[src/rtl/mdu_pkg.sv]
// Shared definitions for the HI/LO multiply/divide unit: op encodings, FSM states, default width.
package mdu_pkg;

   localparam int MDU_W = 32;

   typedef enum logic [2:0] {
      MDU_MULT  = 3'b000,
      MDU_MULTU = 3'b001,
      MDU_DIV   = 3'b010,
      MDU_DIVU  = 3'b011,
      MDU_MTHI  = 3'b100,
      MDU_MTLO  = 3'b101
   } mdu_op_e;

   typedef enum logic [1:0] {
      IDLE,
      RUN,
      FIX
   } mdu_state_e;

endpackage

[src/rtl/mdu_negate.sv]
// Conditional two's-complement negate, used for operand magnitudes and result sign correction.
module mdu_negate #(
   parameter int W = 32
) (
   input  logic         neg,
   input  logic [W-1:0] a,
   output logic [W-1:0] y
);

   assign y = neg ? (~a + W'(1)) : a;

endmodule

[src/rtl/mdu_hilo.sv]
// Iterative radix-2 multiply / restoring divide with HI/LO registers for the EX stage.
// Divide support is compiled in only when MDU_DIV_EN is defined; otherwise DIV/DIVU act as NOP.
module mdu_hilo
   import mdu_pkg::*;
#(
   parameter int N = MDU_W
) (
   input  logic         clk,
   input  logic         rst_n,
   input  logic         start,
   input  logic [2:0]   op,
   input  logic [N-1:0] A,
   input  logic [N-1:0] B,
   input  logic         mf_sel,
   output logic         busy,
   output logic         done,
   output logic [N-1:0] HI,
   output logic [N-1:0] LO,
   output logic [N-1:0] R
);

   localparam int CW = $clog2(N + 1);

   mdu_state_e     state, state_nx;
   logic [CW-1:0]  cnt;
   logic [2*N-1:0] acc;     // product accumulator, or remainder:quotient pair
   logic [N-1:0]   opnd;    // multiplicand magnitude, or divisor magnitude
   logic           sgn_q;

   logic           op_mul, op_div, op_signed, accept;
   logic           neg_a, neg_b;
   logic [N-1:0]   mag_a, mag_b;
   logic [N:0]     mul_sum;
   logic [2*N-1:0] mul_next, prod_fix;

   assign op_mul    = (op == MDU_MULT) || (op == MDU_MULTU);
   assign op_signed = (op == MDU_MULT) || (op == MDU_DIV);

`ifdef MDU_DIV_EN
   logic           is_div, sgn_r, b_zero;
   logic [N:0]     div_sh, div_diff;
   logic [2*N-1:0] div_next;
   logic [N-1:0]   quo_fix, rem_fix;

   assign op_div = (op == MDU_DIV) || (op == MDU_DIVU);
   assign b_zero = (B == '0);
   // Divide by zero runs on the raw dividend so the remainder comes out equal to A.
   assign neg_a  = op_signed && A[N-1] && !(op_div && b_zero);

   assign div_sh   = acc[2*N-1:N-1];
   assign div_diff = div_sh - {1'b0, opnd};
   assign div_next = div_diff[N] ? {div_sh[N-1:0], acc[N-2:0], 1'b0}
                                 : {div_diff[N-1:0], acc[N-2:0], 1'b1};

   mdu_negate #(.W(N)) u_neg_quo (.neg(sgn_q), .a(acc[N-1:0]),   .y(quo_fix));
   mdu_negate #(.W(N)) u_neg_rem (.neg(sgn_r), .a(acc[2*N-1:N]), .y(rem_fix));
`else
   assign op_div = 1'b0;
   assign neg_a  = op_signed && A[N-1];
`endif

   assign neg_b  = op_signed && B[N-1];
   assign accept = (state == IDLE) && start && (op_mul || op_div);

   mdu_negate #(.W(N))   u_neg_a    (.neg(neg_a), .a(A),   .y(mag_a));
   mdu_negate #(.W(N))   u_neg_b    (.neg(neg_b), .a(B),   .y(mag_b));
   mdu_negate #(.W(2*N)) u_neg_prod (.neg(sgn_q), .a(acc), .y(prod_fix));

   assign mul_sum  = {1'b0, acc[2*N-1:N]} + (acc[0] ? {1'b0, opnd} : '0);
   assign mul_next = {mul_sum, acc[N-1:1]};

   always_comb begin
      state_nx = state;
      case (state)
         IDLE:    if (accept) state_nx = RUN;
         RUN:     if (cnt == CW'(1)) state_nx = FIX;
         FIX:     state_nx = IDLE;
         default: state_nx = IDLE;
      endcase
   end

   always_ff @(posedge clk or negedge rst_n) begin
      if (!rst_n) state <= IDLE;
      else        state <= state_nx;
   end

   always_ff @(posedge clk or negedge rst_n) begin
      if (!rst_n) begin
         cnt   <= '0;
         acc   <= '0;
         opnd  <= '0;
         sgn_q <= 1'b0;
         HI    <= '0;
         LO    <= '0;
         done  <= 1'b0;
`ifdef MDU_DIV_EN
         is_div <= 1'b0;
         sgn_r  <= 1'b0;
`endif
      end else begin
         done <= (state == FIX);
         case (state)
            IDLE: begin
               if (accept) begin
                  cnt <= CW'(N);
`ifdef MDU_DIV_EN
                  is_div <= op_div;
                  sgn_r  <= op_div && op_signed && A[N-1] && !b_zero;
                  sgn_q  <= op_signed && (A[N-1] ^ B[N-1]) && !(op_div && b_zero);
                  acc    <= op_div ? {{N{1'b0}}, mag_a} : {{N{1'b0}}, mag_b};
                  opnd   <= op_div ? mag_b : mag_a;
`else
                  sgn_q  <= op_signed && (A[N-1] ^ B[N-1]);
                  acc    <= {{N{1'b0}}, mag_b};
                  opnd   <= mag_a;
`endif
               end else if (start && op == MDU_MTHI) begin
                  HI <= A;
               end else if (start && op == MDU_MTLO) begin
                  LO <= A;
               end
            end
            RUN: begin
               cnt <= cnt - CW'(1);
`ifdef MDU_DIV_EN
               acc <= is_div ? div_next : mul_next;
`else
               acc <= mul_next;
`endif
            end
            FIX: begin
`ifdef MDU_DIV_EN
               if (is_div) begin
                  HI <= rem_fix;
                  LO <= quo_fix;
               end else begin
                  {HI, LO} <= prod_fix;
               end
`else
               {HI, LO} <= prod_fix;
`endif
            end
            default: ;
         endcase
      end
   end

   assign busy = (state != IDLE);
   assign R    = mf_sel ? HI : LO;

endmodule

[config.mk]
export PLATFORM = ihp-sg13g2
export DESIGN_NAME = mdu_hilo
export DESIGN_NICKNAME = d
export VERILOG_FILES = /design/src/rtl/mdu_pkg.sv /design/src/rtl/mdu_negate.sv /design/src/rtl/mdu_hilo.sv
export SDC_FILE = /design/constraint.sdc
export NUM_CORES = 1
export LEC_CHECK = 0
export BUFFER_PORTS_ARGS = -buffer_cell sg13g2_buf_2
export CAP_MARGIN = 10
export CORE_AREA = 22 22 268 198
export DETAILED_ROUTE_END_ITERATION = 10
export DIE_AREA = 0 0 290 220
export HOLD_SLACK_MARGIN = 0.06
export PLACE_DENSITY = 0.9
export REMOVE_ABC_BUFFERS = 1
export SLEW_MARGIN = 20
export SYNTH_ARGS = -nofsm -noshare
export SYNTH_HDL_FRONTEND = slang
export SYNTH_HIERARCHICAL = 1
export SYNTH_SLANG_ARGS = --single-unit
[constraint.sdc]
create_clock -name clk -period 2.05 [get_ports clk]
set_input_delay 0.615 -clock clk [delete_from_list [all_inputs] [get_ports clk]]
set_output_delay 0.615 -clock clk [all_outputs]
set_load 0.02 [all_outputs]
[ihp-sg13g2_excerpts/config.mk]
# Some lines of ihp-sg13g2/config.mk
# The design's config.mk overrides what is set with ?=.
export DONT_USE_CELLS += \
sg13g2_lgcp_1 \
sg13g2_sighold \
sg13g2_slgcp_1 \
sg13g2_dfrbp_2
export MIN_ROUTING_LAYER    ?= Metal2
export MAX_ROUTING_LAYER    ?= Metal5
[ihp-sg13g2_excerpts/tech.lef]
# Some lines of ihp-sg13g2/lef/sg13g2_tech.lef
LAYER Metal1
  TYPE ROUTING ;
  DIRECTION HORIZONTAL ;
  PITCH 0.42 ;
  WIDTH 0.16 ;
END Metal1
LAYER Metal2
  TYPE ROUTING ;
  DIRECTION VERTICAL ;
  PITCH 0.48 ;
  WIDTH 0.20 ;
END Metal2
LAYER Metal3
  TYPE ROUTING ;
  DIRECTION HORIZONTAL ;
  PITCH 0.42 ;
  WIDTH 0.20 ;
END Metal3
LAYER Metal4
  TYPE ROUTING ;
  DIRECTION VERTICAL ;
  PITCH 0.48 ;
  WIDTH 0.20 ;
END Metal4
LAYER Metal5
  TYPE ROUTING ;
  DIRECTION HORIZONTAL ;
  PITCH 0.42 ;
  WIDTH 0.20 ;
END Metal5
# Some lines of ihp-sg13g2/lef/sg13g2_stdcell.lef
SITE CoreSite
  CLASS CORE ;
  SIZE 0.48 BY 3.78 ;
END CoreSite
[ihp-sg13g2_excerpts/setRC.tcl]
# Some lines of ihp-sg13g2/setRC.tcl
# Resistance in kohm and capacitance in pF, per um of wire. Final timing uses extracted values instead.
set_layer_rc -layer Metal2 -resistance 2.53519E-03 -capacitance 1.69121E-04
set_layer_rc -layer Metal3 -resistance 1.54329E-03 -capacitance 1.82832E-04
set_layer_rc -layer Metal4 -resistance 6.31424E-04 -capacitance 1.66454E-04
set_layer_rc -layer Metal5 -resistance 6.84051E-04 -capacitance 8.57431E-05
set_wire_rc -signal -resistance 2.07259E-03 -capacitance 1.73072E-04
set_wire_rc -clock -resistance 2.48603E-03 -capacitance 1.44812E-04
[ihp-sg13g2_excerpts/cells.lib]
/* Excerpt of the cell library that the flow read, with its values unchanged. Cells: for some kinds
   of gate, the type with the most total area after synthesis of run 1. Some cells of the worst
   setup path after layout of run 1 are included. Delay tables are given for some arcs of that path.
   Further tables are examples, with their first few index points only. Everything else is left out.
   */
/* ihp-sg13g2/lib/sg13g2_stdcell_typ_1p20V_25C.lib */
library (sg13g2_stdcell_typ_1p20V_25C) {
  delay_model : table_lookup;
  capacitive_load_unit (1,pf);
  leakage_power_unit : "1pW";
  time_unit : "1ns";
  voltage_unit : "1V";
  nom_temperature : 25;
  nom_voltage : 1.2;
  operating_conditions (sg13g2_stdcell_typ_1p20V_25C) {
    process : 1;
    temperature : 25;
    voltage : 1.2;
  }
  lu_table_template (TIMING_DELAY_7x7ds1) {
    variable_1 : input_net_transition;
    variable_2 : total_output_net_capacitance;
  }
  power_lut_template (passive_POWER_7x1ds1) {
    variable_1 : input_transition_time;
  }
  cell (sg13g2_dfrbpq_1) {
    area : 48.9888;
    cell_leakage_power : 510.516;
    pin (Q) {
      direction : "output";
      function : "IQ";
      max_capacitance : 0.3;
    }
    pin (CLK) {
      direction : "input";
      capacitance : 0.00276968;
      internal_power () {
        rise_power (passive_POWER_7x1ds1) {
          index_1 ("0.0186, 0.0966, 0.174");
          values ( \
            "0.0110468, 0.0106605, 0.0106869" \
          );
        }
      }
    }
    pin (D) {
      direction : "input";
      capacitance : 0.00141962;
    }
    pin (RESET_B) {
      direction : "input";
      capacitance : 0.00508666;
    }
    ff (IQ,IQN) {
      clear : "RESET_B'";
      clocked_on : "CLK";
      next_state : "D";
    }
  }
  cell (sg13g2_mux2_1) {
    area : 18.144;
    cell_leakage_power : 246.339;
    pin (X) {
      direction : "output";
      function : "(!S*A0)+(S*A1)";
      max_capacitance : 0.3;
    }
    pin (A0) {
      direction : "input";
      capacitance : 0.00278055;
    }
    pin (A1) {
      direction : "input";
      capacitance : 0.00288461;
    }
    pin (S) {
      direction : "input";
      capacitance : 0.00505031;
    }
  }
  cell (sg13g2_nand2_1) {
    area : 7.2576;
    cell_leakage_power : 81.2456;
    pin (Y) {
      direction : "output";
      function : "!(A*B)";
      max_capacitance : 0.3;
    }
    pin (A) {
      direction : "input";
      capacitance : 0.00288593;
    }
    pin (B) {
      direction : "input";
      capacitance : 0.00297812;
    }
  }
  cell (sg13g2_nand3b_1) {
    area : 12.7008;
    pin (Y) {
      direction : "output";
      function : "!(!A_N*B*C)";
      max_capacitance : 0.3;
      timing () {
        related_pin : "A_N";
        timing_sense : positive_unate;
        timing_type : combinational;
        cell_rise (TIMING_DELAY_7x7ds1) {
          index_1 ("0.0186, 0.0966, 0.174, 0.3294, 0.6408, 1.263, 2.5074");
          index_2 ("0.001, 0.0234, 0.039, 0.0648, 0.108, 0.18, 0.3");
          values ( \
            "0.0549079, 0.1195, 0.162832, 0.234508, 0.354152, 0.553448, 0.885461", \
            "0.088347, 0.153572, 0.19705, 0.268636, 0.388261, 0.587871, 0.919588", \
            "0.109583, 0.17525, 0.218786, 0.290191, 0.409819, 0.609231, 0.94149", \
            "0.139806, 0.207043, 0.25019, 0.321721, 0.441278, 0.640783, 0.972894", \
            "0.180736, 0.252942, 0.295869, 0.367354, 0.48638, 0.685741, 1.01781", \
            "0.236668, 0.320865, 0.363197, 0.434253, 0.55363, 0.751948, 1.08296", \
            "0.308638, 0.411987, 0.459141, 0.530151, 0.649159, 0.848522, 1.18019" \
          );
        }
      }
    }
    pin (A_N) {
      direction : "input";
      capacitance : 0.00222256;
    }
    pin (B) {
      direction : "input";
      capacitance : 0.00297309;
    }
    pin (C) {
      direction : "input";
      capacitance : 0.00298984;
    }
  }
  cell (sg13g2_o21ai_1) {
    area : 9.072;
    cell_leakage_power : 126.64;
    pin (Y) {
      direction : "output";
      function : "!((A1+A2)*B1)";
      max_capacitance : 0.3;
      timing () {
        related_pin : "A1";
        timing_sense : negative_unate;
        timing_type : combinational;
        cell_rise (TIMING_DELAY_7x7ds1) {
          index_1 ("0.0186, 0.0966, 0.174, 0.3294, 0.6408, 1.263, 2.5074");
          index_2 ("0.001, 0.0234, 0.039, 0.0648, 0.108, 0.18, 0.3");
          values ( \
            "0.0668415, 0.223627, 0.330984, 0.508018, 0.804765, 1.29807, 2.12143", \
            "0.0953483, 0.256032, 0.363672, 0.540956, 0.837477, 1.33134, 2.15476", \
            "0.113884, 0.283765, 0.391799, 0.569293, 0.86581, 1.36012, 2.18272", \
            "0.14018, 0.334521, 0.447091, 0.626565, 0.923634, 1.41808, 2.24234", \
            "0.177062, 0.419033, 0.545726, 0.737104, 1.04045, 1.5361, 2.35958", \
            "0.230108, 0.545586, 0.69841, 0.92049, 1.25197, 1.76604, 2.59242", \
            "0.311662, 0.729801, 0.929623, 1.20332, 1.59581, 2.17108, 3.04503" \
          );
        }
      }
    }
    pin (A1) {
      direction : "input";
      capacitance : 0.00337155;
    }
    pin (A2) {
      direction : "input";
      capacitance : 0.0033406;
    }
    pin (B1) {
      direction : "input";
      capacitance : 0.00320963;
    }
  }
  cell (sg13g2_xnor2_1) {
    area : 14.5152;
    cell_leakage_power : 194.767;
    pin (Y) {
      direction : "output";
      function : "!(A^B)";
      max_capacitance : 0.3;
    }
    pin (A) {
      direction : "input";
      capacitance : 0.00562179;
    }
    pin (B) {
      direction : "input";
      capacitance : 0.00508831;
    }
  }
}
* Use of the excerpt's cells after synthesis of run 1
** Instances and area
- dfrbpq_1 :: number 170, area of all instances 8328.1 um^2
- xnor2_1 :: number 167, area of all instances 2424.0 um^2
- o21ai_1 :: number 243, area of all instances 2204.5 um^2
- nand2_1 :: number 260, area of all instances 1887.0 um^2
- mux2_1 :: number 53, area of all instances 961.6 um^2
- nand3b_1 :: number 9, area of all instances 114.3 um^2
- other types (35) :: number 799, area of all instances 7913.7 um^2
- total :: number 1701, area of all instances 23833.2 um^2

* Slew, load and delay along the final worst setup path of run 1
Loads are pin plus wire capacitance. Wire resistance can move a delay away from a plain table lookup.
** Start of the path
- Kind :: reg2reg
- Clock arrival at the launching flip-flop :: 0.3817 ns
** Arcs
- dfrbpq_2 :: arc CLK->Q, transitions rise->rise, wire delay to the input 0.0000 ns, input transition 0.0307 ns, fanout 4, load 0.0257 pF, arc delay 0.2117 ns, output arrival 0.5934 ns
- nand3_1 :: arc A->Y, transitions rise->fall, wire delay to the input 0.0007 ns, input transition 0.0637 ns, fanout 2, load 0.0172 pF, arc delay 0.1620 ns, output arrival 0.7561 ns
- o21ai_1 :: arc B1->Y, transitions fall->rise, wire delay to the input 0.0005 ns, input transition 0.1636 ns, fanout 2, load 0.0157 pF, arc delay 0.1380 ns, output arrival 0.8946 ns
- o21ai_1 :: arc A1->Y, transitions rise->fall, wire delay to the input 0.0002 ns, input transition 0.1849 ns, fanout 1, load 0.0101 pF, arc delay 0.1396 ns, output arrival 1.0344 ns
- a221oi_1 :: arc A2->Y, transitions fall->rise, wire delay to the input 0.0002 ns, input transition 0.0922 ns, fanout 1, load 0.0067 pF, arc delay 0.1982 ns, output arrival 1.2328 ns
- buf_2 :: arc A->X, transitions rise->rise, wire delay to the input 0.0001 ns, input transition 0.1509 ns, fanout 4, load 0.0271 pF, arc delay 0.1514 ns, output arrival 1.3842 ns
- and2_2 :: arc A->X, transitions rise->rise, wire delay to the input 0.0005 ns, input transition 0.0677 ns, fanout 3, load 0.0132 pF, arc delay 0.1258 ns, output arrival 1.5106 ns
- a221oi_1 :: arc A2->Y, transitions rise->fall, wire delay to the input 0.0002 ns, input transition 0.0449 ns, fanout 2, load 0.0144 pF, arc delay 0.1268 ns, output arrival 1.6375 ns
- o21ai_1 :: arc A1->Y, transitions fall->rise, wire delay to the input 0.0003 ns, input transition 0.1283 ns, fanout 1, load 0.0073 pF, arc delay 0.1490 ns, output arrival 1.7868 ns
- buf_2 :: arc A->X, transitions rise->rise, wire delay to the input 0.0001 ns, input transition 0.1116 ns, fanout 4, load 0.0174 pF, arc delay 0.1238 ns, output arrival 1.9107 ns
- nand3_1 :: arc C->Y, transitions rise->fall, wire delay to the input 0.0002 ns, input transition 0.0484 ns, fanout 1, load 0.0047 pF, arc delay 0.0896 ns, output arrival 2.0006 ns
- and3_2 :: arc A->X, transitions fall->fall, wire delay to the input 0.0000 ns, input transition 0.0878 ns, fanout 2, load 0.0119 pF, arc delay 0.1234 ns, output arrival 2.1240 ns
- a221oi_1 :: arc A1->Y, transitions fall->rise, wire delay to the input 0.0002 ns, input transition 0.0349 ns, fanout 1, load 0.0078 pF, arc delay 0.1737 ns, output arrival 2.2979 ns
- nand3b_1 :: arc A_N->Y, transitions rise->rise, wire delay to the input 0.0001 ns, input transition 0.1666 ns, fanout 1, load 0.0035 pF, arc delay 0.1148 ns, output arrival 2.4128 ns
** End of the path
- Arrival :: 2.4129 ns
- Data required time :: 2.2972 ns
- Setup slack :: -0.1157 ns

==> results of run 1 <==
tightest hold or removal path, cell delays in order (launching register included):
cell,delay (ns)
dfrbpq_1,0.18
nand2_1,0.04
o21ai_1,0.05
state kept, by name, summed over array words and instances, names as in the netlist:
register and cells:
HI 32, LO 32, acc 64, cnt 6, done 1, opnd 32
sgn_q 1, state 2
cells by family (layout without fill, tap and decap cells):
| kind of cell | count (synthesis) | in the layout | synth area share [%] |
|---|---|---|---|
| flops | 170 | 170 | 34.9 |
| compound gates | 442 | 442 | 17.9 |
| xor+xnor | 184 | 184 | 11.2 |
| simple gates | 659 | 659 | 24.6 |
| buf+inv | 192 | 564 | 7.15 |
| mux | 54 | 54 | 4.12 |
cell usage in the layout (no fill, tap or decap), types with 52 or more instances in the layout:
| cell type | synthesis | routed |
|---|---|---|
| xnor2_1 | 167 | 167 |
| mux2_1 | 53 | 53 |
| dfrbpq_1 | 170 | 159 |
| o21ai_1 | 243 | 243 |
| buf_2 | 8 | 205 |
| or2_1 | 52 | 52 |
| nand2_1 | 260 | 257 |
| buf_1 | 105 | 235 |
| nor2b_1 | 78 | 77 |
| inv_1 | 49 | 58 |
| a21oi_1 | 99 | 97 |
| a22oi_1 | 68 | 68 |
power groups by stage:
stage	clock, mW	sequential [mW]	combinational (mW)
2_1_floorplan	0	8.05	4.25
3_3_place_gp	0	7.78	7.15
3_5_place_dp	0	7.86	7.50
4_1_cts	3.49	7.89	7.71
5_1_grt	3.68	8.11	8.76
6_report	3.57	8.01	8.24
layout make-up:
type	count	area (sq um)	share of cell area, %
clock buffer	49	1500	5.39
clock inverter	10	54.4	0.195
sequential	170	8350	29.9
multi-input combinational	1339	13900	49.8
inverter	52	290	1.04
timing repair buffer	453	3830	13.7
how the worst max path moves through the flow:
stage	to	slack, ns	cells past startpoint
5_1_grt	acc[63]	-0.20	13
2_1_floorplan	cnt[5]	-3.98	6
3_5_place_dp	opnd[29]	-0.03	8
3_3_place_gp	acc[63]	0.06	13
4_1_cts	acc[63]	-0.01	13
6_report	acc[63]	-0.12	13
repair_timing:
item,CTS,global route
hold buffers,0,0
resized for setup,6,30
setup endpoints to repair,6,17
setup buffers,3,29
pin swaps,3,30
endpoints found under the hold margin,0,0
layer usage:
| layer | track usage [%] | up-vias |
|---|---|---|
| Metal5 | 0 | - |
| Metal2 | 32.8 | 7097 |
| Metal3 | 20.5 | 1569 |
| Metal4 | 1.93 | 97 |
| Metal1 | - | 6688 |
stage by stage:
| step | util (%) | TNS [ns] | setup WS, ns |
|---|---|---|---|
| CTS | 64.5 | -0.0139 | -0.0139 |
| floorplan | - | -409.48 | -3.98 |
| global route | 65.4 | -1.58 | -0.202 |
| finish | 65.4 | -0.424 | -0.116 |
| detailed placement | 60.8 | -0.0469 | -0.0314 |
| global placement | 60.8 | 0 | 0.0578 |
cell usage after synthesis (all sizes together):
cell type and count:
nand3 47, a21o 15, dfrbpq 170, nor3 34
nand3b 9, nor4 20, mux2 54, or4 21
xor2 17, nor2 50, a22oi 68, inv 52
buf 140, nand4 9, a21oi 100, or3 23
o21ai 243, nand2 261, a221oi 16, nand2b 18
nor2b 78, and2 24, and3 12, xnor2 167
and4 1, or2 52
==> run summary, run 1 <==
Area Growth Syn to Fin = 17.2%
WP data required = 2.30 ns
sequential fraction of the synthesis area = 34.9%
DR pass1 iterations = 5
leakage dissipation = 1150 nW
NetSw = 7.56 mW
Die Width = 290 um
synthesis warning total = 6
routed len/inst = 34.6 um
Bufs and invs on worst path = 2
largest net degree at the start of global routing = 17
total power draw = 19.8 mW
max-fanout violation count = 1
TritonCTS sink count = 170
drc violations = 0
global-route wire length before repair = 100000 um
Clk pwr share = 18.0%
vias per cell = 7.45
TritonCTS Buffers = 49
hold path startpoint = cnt[2]
post-route ant nets = 0
WL Metal3 = 29600 um
initial antenna violation count = 0
Hold Crit Class = reg -> reg
CTS H-tree depth = 5
Final WS setup = -0.116 ns
Cell Area, Placed = 26000 sq um
max-cap violation count = 0
Mean Syn Cell Area = 14.0 sq um
Cell Area, Synth = 23800 sq um
routability cong. = 0.540
WL final = 71700 um
Worst slew margin = 81.8%
gr usage total = 13.4%
FF+latch count, synth = 170
CP Cell Sequence = nand3_1, o21ai_1, o21ai_1, a221oi_1, buf_2, and2_2, a221oi_1, o21ai_1, buf_2, nand3_1, and3_2, a221oi_1, nand3b_1
# fillers = 1914
Cells after Synth = 1701
Clk Latency, worst-skew pair = 0.38 ns
Critical Path Source = opnd[0]
Max Slew Vio Count = 0
die area = 63800 sq um
Clock transition at path regs = 0.03 ns
ant diodes = 0
Hold Slack = 0.307 ns
# rows = 46
final hold violation count = 0
DR vias = 15451
min Tclk post-route = 2.17 ns
worst slew pin tran = 0.457 ns
max layer used = Metal5
sequential fraction of design power = 40.4%
I/O Pins = 169
port bufs = 168
CP delay by family, top = compound AO/OA/AOI/OAI gates
max frequency = 0.462 GHz
CP max stage delay = 0.21 ns
design area = 27900 sq um
n_taps = 0
internal power = 12.3 mW
Worst Path Max Fanout = 4
Clock Skews = 0.0150 ns
Root Driver = buf_8
Die Ht = 220 um
Tcrit/Tclk final = 106%
failing checks = max-fanout violations, negative setup slack
DR WL Metal4 = 10700 um
Reg2Reg Launch Point = opnd[0]
WS Path Type = reg -> reg
critical path capture point type = flip-flop
PD cells = 710 nW/um^2
Post-Layout Cell Count = 2073
Initial Util = 55.8%
hold endpoint = cnt[2]
main area contributors after synthesis = dfrbpq_1 35%, xnor2_1 10%, o21ai_1 9.2%
vias in the first global route = 13686
critical path data arrival time = 2.41 ns
area leader, netlist = dfrbpq_1
Max Root-Sink Buffers = 3
grt total ovfl = 0
share of cells above drive strength 1 = 15.4%
reg-to-reg slack, setup = -0.12 ns
Metal2 wire length = 30800 um
Comb pwr share = 41.6%
DPL Wire Length = 49600 um
initial DRC count = 1542
Final #Nets = 2136
VDD IR max = 10.3 mV
status = finished, violations left
setup violators final = 11
Switching Fraction = 38.2%
Worst R2R End = acc[63]
area share of the largest cell type after synthesis = 34.9%
RSZ-0062 raised after global routing = yes
Hold Path Depth = 2
Crit-path slowest cell = dfrbpq_2
unique cell type count in the Yosys netlist = 41
placed insts = 1982
Core Area = 42700 sq um
Startpoint Class = flip-flop
CTS tree = built
R2R depth = 13
No activity file was read; power rests on OpenSTA's default activity.
==> run 2, diff against run 1 <==
- CORE_AREA: 22 22 268 198 -> 18 18 264 194
- CTS_CLUSTER_DIAMETER: not set -> 50
- DIE_AREA: 0 0 290 220 -> 0 0 282 212
==> run summary, run 2 (synthesized netlist as in run 1, its figures left out) <==
status = finished, violations left
failing checks = max-fanout violations, negative setup slack
CTS tree = built
# rows = 46 (unchanged)
Clk Latency, worst-skew pair = 0.38 ns (about the same)
DR vias = 15399 (-0.34%)
I/O Pins = 169 (unchanged)
vias per cell = 7.35 (-1.3%)
placed insts = 1997 (+0.76%)
global-route wire length before repair = 104000 um (+4.1%)
Initial Util = 55.8% (unchanged)
port bufs = 168 (unchanged)
Startpoint Class = flip-flop
CP delay by family, top = compound AO/OA/AOI/OAI gates
CTS H-tree depth = 5 (unchanged)
Die Width = 282 um (-2.8%)
Post-Layout Cell Count = 2094 (+1.0%)
max FFs per register = 64 (unchanged)
largest net degree at the start of global routing = 17 (unchanged)
most common cell after layout, fill and taps aside = nand2_1
WP data required = 2.29 ns (about the same)
WL Metal3 = 29600 um (+0.26%)
Die Ht = 212 um (-3.6%)
vias in the first global route = 14303 (+4.5%)
initial antenna violation count = 0 (unchanged)
TritonCTS Buffers = 49 (unchanged)
routability cong. = 0.529 (-1.9%)
Hold Buf Count CTS = 0 (unchanged)
critical path capture point type = flip-flop
initial DRC count = 1696 (+10%)
Max Slew Vio Count = 0 (unchanged)
Clock transition at path regs = 0.03 ns (about the same)
Max Root-Sink Buffers = 3 (unchanged)
Setup WS pre-CTS = -0.0231 ns (+0.00830 ns)
DR pass1 iterations = 5 (unchanged)
Worst slew margin = 80.1% (-1.7 points)
min Tclk post-route = 2.23 ns (+0.0598 ns)
CP max stage delay = 0.28 ns (+0.07 ns)
PD cells = 707 nW/um^2 (-0.33%)
Final #Nets = 2157 (+0.98%)
Hold Slack = 0.299 ns (-0.00758 ns)
drc violations = 0 (unchanged)
DR WL Metal4 = 10500 um (-1.7%)
Metal2 wire length = 30700 um (-0.62%)
die area = 59800 sq um (-6.3%)
VDD IR max = 10.7 mV (+3.4%)
CP Cell Sequence = nand3_1, o21ai_1, o21ai_1, a221oi_1, buf_2, and2_2, a221oi_1, o21ai_1, buf_2, nand3_1, and3_2, a221oi_1, nand3b_1
Crit-path slowest cell = a221oi_1
Area Growth Syn to Fin = 18.0%
ant diodes = 0 (unchanged)
max-cap violation count = 0 (unchanged)
n_taps = 0 (unchanged)
setup violators final = 16 (+5)
Tcrit/Tclk final = 109% (+2.9 points)
# fillers = 1917 (+0.16%)
grt total ovfl = 0 (unchanged)
max layer used = Metal5
final hold violation count = 0 (unchanged)
worst slew pin tran = 0.499 ns (+0.0416 ns)
critical path data arrival time = 2.47 ns (+0.06 ns)
DPL Wire Length = 49400 um (-0.53%)
Top reg by flops = acc
TritonCTS sink count = 170 (unchanged)
routed len/inst = 34.0 um (-1.9%)
post-route ant nets = 0 (unchanged)
max frequency = 0.449 GHz (-2.7%)
Root Driver = buf_8
Final WS setup = -0.176 ns (-0.0598 ns)
Clock Skews = 0.0136 ns (-0.00141 ns)
share of cells above drive strength 1 = 15.5% (+0.13 points)
most frequent cells in the layout = 257 x nand2_1, 253 x buf_1, 243 x o21ai_1, 206 x buf_2, 167 x xnor2_1
Core Area = 42700 sq um (unchanged)
Hold Crit Class = reg -> reg
leakage dissipation = 1140 nW (-0.92%)
WL final = 71100 um (-0.86%)
gr usage total = 14.9% (+1.6 points)
Bufs and invs on worst path = 2 (unchanged)
max-fanout violation count = 1 (unchanged)
WS Path Type = reg -> reg
Worst Path Max Fanout = 4 (unchanged)
RSZ-0062 raised after global routing = yes
-- run 2: area by class of cell --
cell class	instances	area (sq um)	share of cell area, %
multi-input cells	1339	13900	49.5
flip-flops and latches	170	8350	29.7
repair buffers	474	4010	14.3
clock buffers	49	1500	5.35
inverters	52	288	1.03
clock inverters	10	54.4	0.194
-- run 2: repair_timing --
action                                  4_1_cts  5_1_grt
endpoints found under the setup margin       10       29
pin swaps                                    10       37
setup buffers                                19       24
gates resized for setup                      11       28
-- run 2: worst paths after layout --
kind / from / end / slack [ns] / depth (start not counted)
hold / removal: LO[27] / LO[27] / 0.30 / 2
setup / recovery: acc[32] / acc[63] / -0.18 / 13
setup reg to reg: acc[32] / acc[63] / -0.18 / 13
hold reg to reg: LO[27] / LO[27] / 0.30 / 2
min in group asynchronous: rst_n / HI[3] / 0.57 / 2
max in group asynchronous: rst_n / LO[13] / 0.95 / 4
-- run 2: metrics by stage --
stage	setup TNS, ns	utilization (%)	total power [mW]	instance area [sq um]
global route	-3.31	65.8	20.6	28100
floorplan	-409.48	-	12.3	22400
finish	-1.67	65.8	19.9	28100
global placement	0	61.1	14.9	26100
detailed placement	-0.0386	61.1	15.4	26100
CTS	0	65.2	19.2	27900
-- run 2: layer usage --
layer	GRT usage (%)	vias up
Metal5	0.0228	-
Metal4	3.31	47
Metal3	22.2	1448
Metal2	36.3	7158
Metal1	-	6746
-- run 2: report_power, final --
part           switching, mW  total (mW)  internal (mW)
logic                   4.95        8.25           3.30
clock network           1.27        3.61           2.33
registers               1.40        8.03           6.63
total                   7.62        19.9           12.3
-- run 2: tightest hold or removal path: stages, from the launching register on --
cell and delay [ns]:
dfrbpq_1 0.19, nand2_1 0.04, o21ai_1 0.04
==> run 3, diff against run 2 <==
- ABC_AREA: not set -> 1
- CORE_AREA: 18 18 264 194 -> 18 18 252 186
- DIE_AREA: 0 0 282 212 -> 0 0 270 204
- PLACE_DENSITY: 0.9 -> 0.91
==> run summary, run 3 <==
status = finished, violations left
failing checks = max-fanout violations, negative setup slack
WS Path Type = reg -> reg
CTS tree = built
grt total ovfl = 0 (unchanged)
DR pass1 iterations = 5 (unchanged)
Mean Syn Cell Area = 12.8 sq um (-8.5%)
Startpoint Class = flip-flop
Max Root-Sink Buffers = 3 (unchanged)
count leader, synth = inv_1
setup violators final = 91 (+75)
VDD IR max = 16.1 mV (+50%)
Cell Area, Placed = 25100 sq um (-4.0%)
critical path data arrival time = 3.01 ns (+0.54 ns)
Hold Path Depth = 2 (unchanged)
Post-Layout Cell Count = 2269 (+8.4%)
drc violations = 0 (unchanged)
DR WL Metal4 = 11900 um (+13%)
Clock transition at path regs = 0.03 ns (about the same)
unique cell type count in the Yosys netlist = 36 (-12%)
WP data required = 2.27 ns (-0.02 ns)
max-fanout violation count = 1 (unchanged)
Clk Latency, worst-skew pair = 0.38 ns (about the same)
I/O Pins = 169 (unchanged)
gr usage total = 16.1% (+1.2 points)
max FFs per register = 64 (unchanged)
most common cell after layout, fill and taps aside = buf_1
top cells by count, synth = 276 x inv_1, 259 x o21ai_1, 207 x nand2_1
CP delay by family, top = simple AND/OR/NAND/NOR gates
Hold Buf Count CTS = 0 (unchanged)
Hold Crit Class = reg -> reg
RSZ-0062 raised after global routing = yes
ant diodes = 0 (unchanged)
WL final = 73500 um (+3.4%)
sequential fraction of the synthesis area = 38.4% (+3.5 points)
Worst Path Max Fanout = 3 (-1)
# fillers = 1592 (-17%)
area leader, netlist = dfrbpq_1
sequential cell area = 8330 sq um (-0.24%)
Tcrit/Tclk final = 136% (+27 points)
Final WS setup = -0.737 ns (-0.562 ns)
Top reg by flops = acc
Crit-path slowest cell = nand4_1
Clock Skews = 0.0103 ns (-0.00330 ns)
R2R depth = 19 (+6)
CP max stage delay = 0.22 ns (-0.06 ns)
area share of the largest cell type after synthesis = 38.4% (+3.5 points)
placed insts = 2113 (+5.8%)
CTS H-tree depth = 5 (unchanged)
Bufs and invs on worst path = 1 (-1)
post-route ant nets = 0 (unchanged)
max frequency = 0.359 GHz (-20%)
PD cells = 700 nW/um^2 (-1.0%)
max-cap violation count = 0 (unchanged)
synthesis warning total = 6 (unchanged)
Max Slew Vio Count = 0 (unchanged)
TritonCTS Buffers = 49 (unchanged)
Worst path depth = 19 (+6)
global-route wire length before repair = 103000 um (-1.0%)
Metal2 wire length = 28900 um (-5.6%)
n_taps = 0 (unchanged)
Die Width = 270 um (-4.3%)
FF+latch count, synth = 170 (unchanged)
Core Area = 38900 sq um (-9.0%)
leakage dissipation = 919 nW (-20%)
TritonCTS sink count = 170 (unchanged)
Worst slew margin = 82.1% (+2.0 points)
vias in the first global route = 14235 (-0.48%)
most frequent cells in the layout = 342 x buf_1, 284 x inv_1, 259 x o21ai_1, 221 x buf_2, 168 x dfrbpq_1
Setup WS pre-CTS = -0.661 ns (-0.638 ns)
# rows = 44 (-4.3%)
CP Cell Sequence = nor2_2, nand4_1, nor3_2, nand4_1, buf_2, nor3_2, nand4_1, nor3_2, nand3_1, nor2b_2, nand2_2, nor2b_2, nand2_2, nor2b_2, nand2b_1, nand3_1, xnor2_1, a21oi_1, o21ai_1
Initial Util = 55.7% (-0.062 points)
routed len/inst = 32.4 um (-4.6%)
Synth Flop Type = dfrbpq_1
worst slew pin tran = 0.449 ns (-0.0498 ns)
largest net degree at the start of global routing = 17 (unchanged)
DR vias = 15617 (+1.4%)
routability cong. = 0.591 (+12%)
Multi-input gate area = 11500 sq um (-17%)
Cell Area, Synth = 21700 sq um (-9.1%)
setup TNS = -30.77 ns (-29.11 ns)
Cells after Synth = 1690 (-0.65%)
initial antenna violation count = 0 (unchanged)
Util after Layout = 72.7% (+6.9 points)
design area = 28300 sq um (+0.54%)
die area = 55100 sq um (-7.9%)
share of cells above drive strength 1 = 20.5% (+5.0 points)
min Tclk post-route = 2.79 ns (+0.562 ns)
Area Growth Syn to Fin = 30.5%
main area contributors after synthesis = dfrbpq_1 38%, o21ai_1 11%, xnor2_1 7.2%
vias per cell = 6.88 (-6.4%)
initial DRC count = 1905 (+12%)
port bufs = 168 (unchanged)
Root Driver = buf_8
final hold violation count = 0 (unchanged)
critical path capture point type = flip-flop
Final #Nets = 2332 (+8.1%)
WL Metal3 = 31300 um (+5.6%)
Die Ht = 204 um (-3.8%)
DPL Wire Length = 48000 um (-2.7%)
[run 3: cell type report]
class	count	area share, %
multi-input combinational	1165	40.8
sequential	170	29.5
timing repair buffer	596	18.7
inverter	279	5.45
clock buffer	49	5.32
clock inverter	10	0.193
[run 3: cell families (layout without fill, tap and decap cells)]
family	after synthesis	count (layout)	synth area share [%]
compound gates	438	438	18.7
xor+xnor	121	121	8.11
flops	170	170	38.4
mux	18	18	1.51
simple gates	588	588	23.0
buf+inv	355	934	10.3
[run 3: power by group]
| group | switching (mW) | internal (mW) |
|---|---|---|
| registers | 0.949 | 6.68 |
| clock network | 1.22 | 2.33 |
| logic | 5.45 | 3.16 |
| total | 7.61 | 12.2 |
[run 3: path summary, 6_finish.rpt]
path	slack (ns)	start	end
setup / recovery	-0.74	acc[0]	HI[25]
min in group asynchronous	0.51	rst_n	acc[30]
max in group asynchronous	0.91	rst_n	LO[20]
hold reg to reg	0.31	HI[11]	HI[11]
setup reg to reg	-0.74	acc[0]	HI[25]
hold / removal	0.31	HI[11]	HI[11]
[run 3: what timing repair did]
action,in CTS,in global routing
setup buffers,120,57
gates resized for setup,64,121
pin swaps,30,76
endpoints found under the setup margin,58,98
[run 3: tightest hold or removal path: cells and delay by family (launching register included)]
kind                   cells  cell delay (ns)
AO/OA/AOI/OAI              1             0.05
buffers and inverters      1             0.04
flip-flops                 1             0.18
[run 3: metrics by stage]
step	hold slack (ns)	total power, mW
6_report	0.309	19.8
3_3_place_gp	0.284	14.4
2_1_floorplan	0.272	11.7
5_1_grt	0.324	20.5
4_1_cts	0.300	18.7
3_5_place_dp	0.299	14.8
[run 3: routing by layer]
metal | track usage, % | part of all wire [%]
Metal5 | 0.375 | 1.9
Metal4 | 2.78 | 16
Metal3 | 25.7 | 43
Metal2 | 37.1 | 39
